--- config.mk ---
export PLATFORM = asap7
export DESIGN_NAME = shiftreg_arbiter
export DESIGN_NICKNAME = d
export VERILOG_FILES = /design/src/rtl/shiftreg_arbiter.sv
export SDC_FILE = /design/constraint.sdc
export NUM_CORES = 1
export LEC_CHECK = 0
export CAP_MARGIN = 10
export CORE_AREA = 1 1 7 7.2
export CORNER = TC
export CTS_BUF_LIST = BUFx4_ASAP7_75t_R BUFx8_ASAP7_75t_R
export CTS_CLUSTER_SIZE = 20
export DETAILED_ROUTE_END_ITERATION = 6
export DIE_AREA = 0 0 8 8.2
export DONT_BUFFER_PORTS = 1
export GPL_ROUTABILITY_DRIVEN = 0
export PLACE_DENSITY_LB_ADDON = 0.25
export SLEW_MARGIN = 20
export SYNTH_ARGS = -nofsm -noshare
export SYNTH_HDL_FRONTEND = slang
export SYNTH_SLANG_ARGS = --single-unit
--- constraint.sdc ---
# times in ps, capacitances in fF
create_clock -name clk -period 340 [get_ports clk]
set_input_delay 17 -clock clk [delete_from_list [all_inputs] [get_ports clk]]
set_output_delay 17 -clock clk [all_outputs]
set_load 2 [all_outputs]
--- src/rtl/shiftreg_arbiter.sv ---
// -----------------------------------------------------------------------------
// shiftreg_arbiter
//
// Shares one 74HC595-style serial chain between two requesters. Each requester
// offers a WIDTH-bit word with valid/ready; a round-robin arbiter picks the
// winner while idle, the word is shifted out MSB first (shift_data stable
// across both halves of each shift_clock period), and shift_latch is then
// strobed for LATCH_CYCLES clocks.
//
// Optional feature (macro SHIFTREG_ARB_REFRESH_EN): the last accepted word is
// remembered and re-sent automatically after REFRESH_PERIOD consecutive idle
// cycles without an acceptance. A request in the expiry cycle wins instead.
//
// Ports:
//   clk, rst_n                 system clock, async active-low reset
//   req0_valid/data/ready      requester 0 handshake (ready is combinational)
//   req1_valid/data/ready      requester 1 handshake (ready is combinational)
//   shift_clock/data/latch     serial chain pins (registered)
//   busy                       high whenever a word or latch pulse is in flight
//   last_grant                 index of the most recently accepted requester
// -----------------------------------------------------------------------------
`timescale 1ns/1ps

module shiftreg_arbiter #(
    parameter int WIDTH          = 8,     // bits per word, >= 2
    parameter int CLK_DIV        = 4,     // clk cycles per shift_clock half-period
    parameter int LATCH_CYCLES   = 2,     // clk cycles shift_latch stays high
    parameter int REFRESH_PERIOD = 1000   // idle cycles before automatic re-send
) (
    input  logic             clk,
    input  logic             rst_n,
    input  logic             req0_valid,
    input  logic [WIDTH-1:0] req0_data,
    output logic             req0_ready,
    input  logic             req1_valid,
    input  logic [WIDTH-1:0] req1_data,
    output logic             req1_ready,
    output logic             shift_clock,
    output logic             shift_data,
    output logic             shift_latch,
    output logic             busy,
    output logic             last_grant
);

    // One shared counter times both the shift half-periods and the latch pulse.
    localparam int CNT_MAX = (CLK_DIV > LATCH_CYCLES) ? CLK_DIV : LATCH_CYCLES;
    localparam int CW      = (CNT_MAX > 1) ? $clog2(CNT_MAX) : 1;
    localparam int BW      = (WIDTH > 1) ? $clog2(WIDTH) : 1;

    localparam logic [CW-1:0] DIV_LAST   = CW'(CLK_DIV - 1);
    localparam logic [CW-1:0] LATCH_LAST = CW'(LATCH_CYCLES - 1);

    typedef enum logic [1:0] {
        IDLE,
        SHIFT_LO,
        SHIFT_HI,
        LATCH
    } state_t;

    state_t           state;
    logic [WIDTH-1:0] sreg;       // remaining bits, current bit at the MSB
    logic [BW-1:0]    bit_idx;    // index of the bit currently on shift_data
    logic [CW-1:0]    cnt;

    logic             idle;
    logic             grant;
    logic             accept;
    logic             start;
    logic             refresh_fire;
    logic [WIDTH-1:0] data_sel;
    logic [WIDTH-1:0] start_word;

    // -------------------------------------------------------------------------
    // Arbitration: only meaningful in IDLE. With both requesting, the one that
    // did not win last time gets the chain.
    // -------------------------------------------------------------------------
    // NOTE: every combinational output gets a default first so no path through
    // the block leaves it unassigned (which would infer a latch).
    always_comb begin
        idle  = (state == IDLE);
        grant = 1'b0;
        if (req0_valid && req1_valid) begin
            grant = ~last_grant;
        end else if (req1_valid) begin
            grant = 1'b1;
        end
        req0_ready = idle && req0_valid && !grant;
        req1_ready = idle && req1_valid &&  grant;
        accept     = req0_ready || req1_ready;
        data_sel   = grant ? req1_data : req0_data;
    end

`ifdef SHIFTREG_ARB_REFRESH_EN
    localparam int RW = (REFRESH_PERIOD > 1) ? $clog2(REFRESH_PERIOD) : 1;
    localparam logic [RW-1:0] REFRESH_LAST = RW'(REFRESH_PERIOD - 1);

    logic [WIDTH-1:0] stored_word;
    logic [RW-1:0]    idle_cnt;

    // Fires on the REFRESH_PERIOD-th consecutive idle cycle; a real request in
    // the same cycle takes precedence.
    assign refresh_fire = idle && !accept && (idle_cnt == REFRESH_LAST);
    assign start_word   = accept ? data_sel : stored_word;

    always_ff @(posedge clk or negedge rst_n) begin
        if (!rst_n) begin
            stored_word <= '0;
            idle_cnt    <= '0;
        end else begin
            if (accept) begin
                stored_word <= data_sel;
            end
            if (!idle || accept || refresh_fire) begin
                idle_cnt <= '0;
            end else begin
                idle_cnt <= idle_cnt + 1'b1;
            end
        end
    end
`else
    assign refresh_fire = 1'b0;
    assign start_word   = data_sel;

    // The period only matters for the refresh build; keeping a reference here
    // lets an illegal value show up as a named scope in the elaborated design.
    if (REFRESH_PERIOD < 1) begin : g_refresh_period_invalid
    end
`endif

    assign start = accept || refresh_fire;

    // -------------------------------------------------------------------------
    // Serializer FSM. All chain pins and busy are registered here.
    // -------------------------------------------------------------------------
    // NOTE: sequential state uses non-blocking assignments so every register
    // samples the pre-edge values, independent of statement order.
    always_ff @(posedge clk or negedge rst_n) begin
        if (!rst_n) begin
            state       <= IDLE;
            sreg        <= '0;
            bit_idx     <= '0;
            cnt         <= '0;
            shift_clock <= 1'b0;
            shift_data  <= 1'b0;
            shift_latch <= 1'b0;
            busy        <= 1'b0;
            last_grant  <= 1'b1;   // so requester 0 wins the first tie
        end else begin
            case (state)
                IDLE: begin
                    if (start) begin
                        state      <= SHIFT_LO;
                        sreg       <= start_word;
                        shift_data <= start_word[WIDTH-1];
                        bit_idx    <= BW'(WIDTH - 1);
                        cnt        <= '0;
                        busy       <= 1'b1;
                        // A refresh leaves the round-robin history alone.
                        if (accept) begin
                            last_grant <= grant;
                        end
                    end
                end

                SHIFT_LO: begin
                    if (cnt == DIV_LAST) begin
                        cnt         <= '0;
                        state       <= SHIFT_HI;
                        shift_clock <= 1'b1;
                    end else begin
                        cnt <= cnt + 1'b1;
                    end
                end

                SHIFT_HI: begin
                    if (cnt == DIV_LAST) begin
                        cnt         <= '0;
                        shift_clock <= 1'b0;
                        if (bit_idx == '0) begin
                            state       <= LATCH;
                            shift_data  <= 1'b0;
                            shift_latch <= 1'b1;
                        end else begin
                            // Next bit goes out on the falling edge so it is
                            // settled a full half-period before the next rise.
                            state      <= SHIFT_LO;
                            bit_idx    <= bit_idx - 1'b1;
                            sreg       <= {sreg[WIDTH-2:0], 1'b0};
                            shift_data <= sreg[WIDTH-2];
                        end
                    end else begin
                        cnt <= cnt + 1'b1;
                    end
                end

                LATCH: begin
                    if (cnt == LATCH_LAST) begin
                        cnt         <= '0;
                        state       <= IDLE;
                        shift_latch <= 1'b0;
                        busy        <= 1'b0;
                    end else begin
                        cnt <= cnt + 1'b1;
                    end
                end

                default: state <= IDLE;
            endcase
        end
    end

endmodule

==> results of run 1 <==
-- worst paths after layout --
check,to,slack [ps],cells past startpoint
max in group asynchronous,sreg[0]$_DFFE_PN0P_,280,5
max,bit_idx[1]$_DFFE_PN0P_,88,3
min in group asynchronous,last_grant$_DFFE_PN1P_,17,5
min,cnt[1]$_DFFE_PN0P_,2,3
min reg2reg,bit_idx[1]$_DFFE_PN0P_,63,1
max reg2reg,bit_idx[1]$_DFFE_PN0P_,88,3
-- cells in the mapped netlist, types with 2 or more instances --
cell type / number
DFFASRHQNx1: 19
AO31x2: 6
INVx1: 19
AND2x2: 12
NOR2x1: 5
OA21x2: 6
OA211x2: 5
OAI21x1: 3
AO221x1: 8
AO21x1: 11
AND3x1: 5
OAI22x1: 2
NAND2x1: 7
OR3x1: 9
BUFx2: 5
OR2x2: 3
-- cell families (layout without fill, tap and decap cells) --
kind of cell           count (synthesis)  count (layout)  share of synthesized area (%)
buffers and inverters                 26              44                           7.66
other                                  1              19                          0.235
and+or+nand+nor                       44              44                           21.4
DFF                                   19              19                           38.6
AOI/OAI and AO/OA                     46              46                           32.1
-- per-stage QoR --
step | util [%] | total power, mW | area (um^2) | hold slack, ps
floorplan | - | 0.320 | 19.4 | -9.67
global placement | 57.8 | 0.336 | 20.4 | -7.48
detailed placement | 57.8 | 0.339 | 20.4 | -7.32
CTS | 62.6 | 0.386 | 22.1 | 1.24
global route | 62.6 | 0.399 | 22.1 | 2.38
finish | 62.6 | 0.386 | 22.1 | 2.41
-- power breakdown --
group,switching [mW],internal [mW]
registers,0.0283,0.110
logic,0.109,0.0979
clock network,0.0196,0.0212
-- layout by cell type, fill, tap and decap left out, types with 7 or more instances in the layout --
cell type and count:
AND2x2 12, AO21x1 11, AO221x1 8, BUFx2 18, DFFASRHQNx1 19, INVx1 19, NAND2x1 7, OR3x1 9
TIEHIx1 19
-- critical path: cells and delay by family, from the launching register on --
kind,cells,cell delay [ps]
and+or+nand+nor,2,116
AOI/OAI and AO/OA,1,21
DFF,1,95
-- final cells by class --
| type | count | area (um^2) |
|---|---|---|
| clock buffer | 4 | 0.408 |
| fill | 201 | 13.2 |
| inverter | 19 | 0.831 |
| sequential | 19 | 7.20 |
| tie | 19 | 0.831 |
| multi-input combinational | 90 | 9.97 |
| timing repair buffer | 21 | 1.57 |
| tap | 44 | 1.28 |
-- layer usage --
metal,track usage (%),vias up,part of all wire [%]
M3,15.1,87,48
M2,15.9,772,37
M4,1.90,20,8.2
M7,0,-,0
M1,-,529,-
M6,0,0,0
M5,4.03,0,6.2
-- flip-flops by register name, summed over array words and instances, names as in the netlist --
name         cells
bit_idx          3
busy             1
cnt              2
last_grant       1
shift_clock      1
shift_data       1
shift_latch      1
sreg             7
state            2
==> impl_metrics.json, run 1 <==
{
  "status": "completed",
  "area_growth_syn_to_layout_pct": 18.5,
  "dr_total_vias": 1408,
  "yosys_most_used_dff": "DFFASRHQNx1",
  "synth_top_area_share_pct": 38.6,
  "peakVddDrop_v": 0.00453,
  "grt_max_degree": 19,
  "setup_slack_ps": 87.6,
  "power_density_nw_per_um2": 17500,
  "dr_wl_m4_um": 32,
  "max-slew-margin-rel_pct": 72.6,
  "drc": 0,
  "die_h_um": 8.20,
  "setup_violations": 0,
  "grt_pass1_wl_um": 620,
  "hold_violations": 0,
  "avgSynthCellArea_um2": 0.137,
  "dp_slack_ps": 88.6,
  "synth_cell_types": 27,
  "cts_htree_levels": 1,
  "worstPathRequired_ps": 372,
  "synthTopCellsByArea": "DFFASRHQNx1 39%, AO31x2 7.5%, AO221x1 6.3%",
  "io_pins": 27,
  "final_layout_size_suffix_gt1_share_pct": 34.3,
  "period_needed_ps": 252,
  "clock_latency_ps": 51,
  "synth_cells": 136,
  "crit_slowest_cell": "DFFASRHQNx1",
  "routedWlPerCell_um": 1.80,
  "wl_m3_um": 187,
  "coreArea_um2": 35.3,
  "cts_tree": "built",
  "fin_setup_tns_ps": 0,
  "cpPeakStageDelay_ps": 95,
  "num_rows": 22,
  "critPathKind": "reg -> reg",
  "leakagePower_nw": 13.8,
  "gr-usage-all-layers_pct": 7.52,
  "dp_hpwl_um": 293,
  "holdBufCountCts": 18,
  "skew_ps": 2.47,
  "cp_cell_sequence": "AND3x1 > NOR2x2 > AOI22x1",
  "wirelength_m2_um": 144,
  "cap_violations": 0,
  "synth_seq_area_share_pct": 38.6,
  "grt-ovfl-total": 0,
  "initial_core_util_pct": 52.9,
  "startpoint": "state[0]$_DFFE_PN0P_",
  "antenna_cells": 0,
  "grt_setup_unrepaired": "no",
  "worstMarginPinSlew_ps": 87.6,
  "slew_violations": 0,
  "ys_ff_latch": 19,
  "cp_max_fo": 13,
  "drt-total-wl_um": 389,
  "fmax_mhz": 3960,
  "drt_iter0_drc": 43,
  "nets": 193,
  "portBuffers": 0,
  "clockBufferDepth": 2,
  "clockRootBuffer": "BUFx4",
  "hold_class": "in -> reg",
  "ant_nets": 0,
  "r2r_start": "state[0]$_DFFE_PN0P_",
  "postSynth.asyncResetShare_pct": 100,
  "endpoint_kind": "flip-flop",
  "chipWidth_um": 8,
  "synth_area_um2": 18.6,
  "cts_resized": 0,
  "start_kind": "flip-flop",
  "first_pass_iters": 2,
  "crit_arrival_ps": 285,
  "dp.cells": 194,
  "clock_sinks": 19,
  "clk_pin_slew_worst_paths_ps": 21,
  "yosysTopAreaCell": "DFFASRHQNx1",
  "fin_crit_sh_pct": 74.2,
  "avgViaCountPerCell": 6.52,
  "cts_buffers": 3,
  "dieArea_um2": 65.6,
  "min-delay-start": "req0_valid",
  "ys.warnings.count": 1,
  "first_global_vias": 1313,
  "cts_setup_buffers": 0,
  "final_cells": 216
}
Note: power is estimated with default switching activity, not from simulation.
==> inputs of run 2 (changes only) <==
==> constraint.sdc (replaced) <==
# times in ps, capacitances in fF
create_clock -name clk -period 210 [get_ports clk]
set_input_delay 10.5 -clock clk [delete_from_list [all_inputs] [get_ports clk]]
set_output_delay 10.5 -clock clk [all_outputs]
set_load 2 [all_outputs]
==> run 2 against run 1 <==
Against the previous run: the run now ends with setup timing unresolved; non-clock buffer count up 22; clock-buffer cell count did not move; via count rose by 10%; critical endpoint is now req0_ready; largest cell class unchanged; largest power group unchanged; highest routed layer unchanged.
==> impl_metrics.json, run 2 (synthesis results as in run 1) <==
{
  "slew_violations": 0,
  "largest_reg_flops": 7,
  "antenna_cells": 0,
  "hold_class": "in -> reg",
  "worstPathRequired_ps": 200,
  "clockBufferDepth": 2,
  "portBuffers": 0,
  "grt_setup_unrepaired": "yes",
  "drt_iter0_drc": 32,
  "dp_hpwl_um": 312,
  "post-route-util_pct": 70.5,
  "io_pins": 27,
  "peakVddDrop_v": 0.00905,
  "violations": "setup timing",
  "crit_arrival_ps": 218,
  "clock_sinks": 19,
  "status": "finished, violations left",
  "cp_max_fo": 4,
  "layout_commonest_cell": "BUFx3",
  "avgViaCountPerCell": 6.53,
  "dieArea_um2": 65.6,
  "cpPeakStageDelay_ps": 70,
  "clockRootBuffer": "BUFx4",
  "first_global_vias": 1497,
  "regMostFlops": "sreg",
  "mostFrequentLayoutCells": "24 x BUFx3, 19 x INVx1, 19 x DFFASRHQNx1, 19 x TIEHIx1, 15 x BUFx2",
  "crit_family": "flip-flops",
  "chipWidth_um": 8,
  "routedWlPerCell_um": 1.84,
  "dp.cells": 208,
  "drc": 0,
  "dr_total_vias": 1554,
  "area_growth_syn_to_layout_pct": 33.5,
  "worstMarginPinSlew_ps": 84.8,
  "grt-ovfl-total": 0,
  "ant_nets": 0,
  "clk_pin_slew_worst_paths_ps": 22,
  "fin_total_pwr_mw": 0.746,
  "max-slew-margin-rel_pct": 73.5,
  "num_rows": 22,
  "setup_slack_ps": -18.9,
  "period_needed_ps": 229,
  "hold_violations": 0,
  "gr-usage-all-layers_pct": 8.41,
  "cts_buffers": 3,
  "final_cells": 238,
  "die_h_um": 8.20,
  "setup_violations": 16,
  "first_pass_iters": 2,
  "fmax_mhz": 4370,
  "crit_slowest_cell": "DFFASRHQNx1",
  "cap_violations": 0,
  "cp_cell_sequence": "BUFx3 > BUFx6f > AND3x4 > AND2x4",
  "cp.buffers_inverters": 2,
  "nets": 215,
  "grt_pass1_wl_um": 691,
  "clock_latency_ps": 51,
  "fin_crit_sh_pct": 109,
  "cts_htree_levels": 1,
  "power_density_nw_per_um2": 30000,
  "leakagePower_nw": 18.0,
  "drt-total-wl_um": 438,
  "skew_ps": 2.36,
  "initial_core_util_pct": 52.9,
  "endpoint_kind": "output port",
  "reg_top3": "sreg x7, bit_idx x3",
  "critPathKind": "reg -> out",
  "grt_max_degree": 20,
  "final_layout_size_suffix_gt1_share_pct": 44.3,
  "cts_tree": "built",
  "start_kind": "flip-flop",
  "r2r_setup_slack_ps": -17,
  "coreArea_um2": 35.3
}
-- run 2: changes by cell type in the layout (fill, tap and decap cells not counted), moves of 2 or more --
cell	delta
AND2x2	-3
AND2x4	+3
AND3x1	-2
AND3x4	+2
BUFx2	-3
BUFx3	+21
BUFx6f	+4
NOR2x1	-2
NOR2x2	+2
-- run 2: cell type report --
type,count,area (um^2)
tap,44,1.28
multi-input combinational,90,10.6
sequential,19,7.20
tie,19,0.831
timing repair buffer,43,3.78
inverter,19,0.831
fill,172,10.4
clock buffer,4,0.408
-- run 2: worst paths after layout --
path,startpoint,to,cells after the start
worst max-delay path,state[1]$_DFFE_PN0P_,req0_ready,4
worst min-delay path,req0_data[7],shift_data$_DFFE_PN0P_,3
worst max register to register,state[1]$_DFFE_PN0P_,sreg[0]$_DFFE_PN0P_,6
worst min register to register,bit_idx[1]$_DFFE_PN0P_,bit_idx[1]$_DFFE_PN0P_,2
max in group asynchronous,rst_n,last_grant$_DFFE_PN1P_,4
min in group asynchronous,rst_n,sreg[2]$_DFFE_PN0P_,4
-- run 2: power breakdown --
group / switching [mW] / internal [mW] / total (mW)
Sequential: 0.0255 / 0.178 / 0.204
Clock: 0.0330 / 0.0343 / 0.0674
Combinational: 0.230 / 0.244 / 0.475
-- run 2: worst min-delay path: stages --
cell and delay (ps):
BUFx2 15, AO221x1 23, AO22x1 20
-- run 2: timing repair --
item | CTS | global route
pin swaps | 7 | 4
hold endpoints to repair | 31 | 0
setup buffers | 7 | 5
hold buffers | 15 | 0
resized for setup | 15 | 2
endpoints found under the setup margin | 16 | 16
-- run 2: per-stage QoR --
| stage | setup slack, ps | cell area, um^2 | setup TNS [ps] | hold WS [ps] |
|---|---|---|---|---|
| finish | -18.9 | 24.9 | -177 | 1.56 |
| global route | -22.3 | 24.9 | -251 | 0.891 |
| CTS | -22.3 | 24.5 | -208 | 1.22 |
| detailed placement | -25.7 | 21.7 | -242 | -13.3 |
| global placement | -19.7 | 21.7 | -205 | -13.3 |
| floorplan | -38.5 | 19.4 | -250 | -16.2 |
-- run 2: metal layers --
| metal | track usage [%] | wire, um | up-vias |
|---|---|---|---|
| M4 | 2.09 | 42 | 21 |
| M1 | - | - | 573 |
| M3 | 19.6 | 241 | 112 |
| M2 | 15.8 | 136 | 848 |
| M6 | 0 | 0 | 0 |
| M5 | 3.11 | 18 | 0 |
| M7 | 0 | 0 | - |
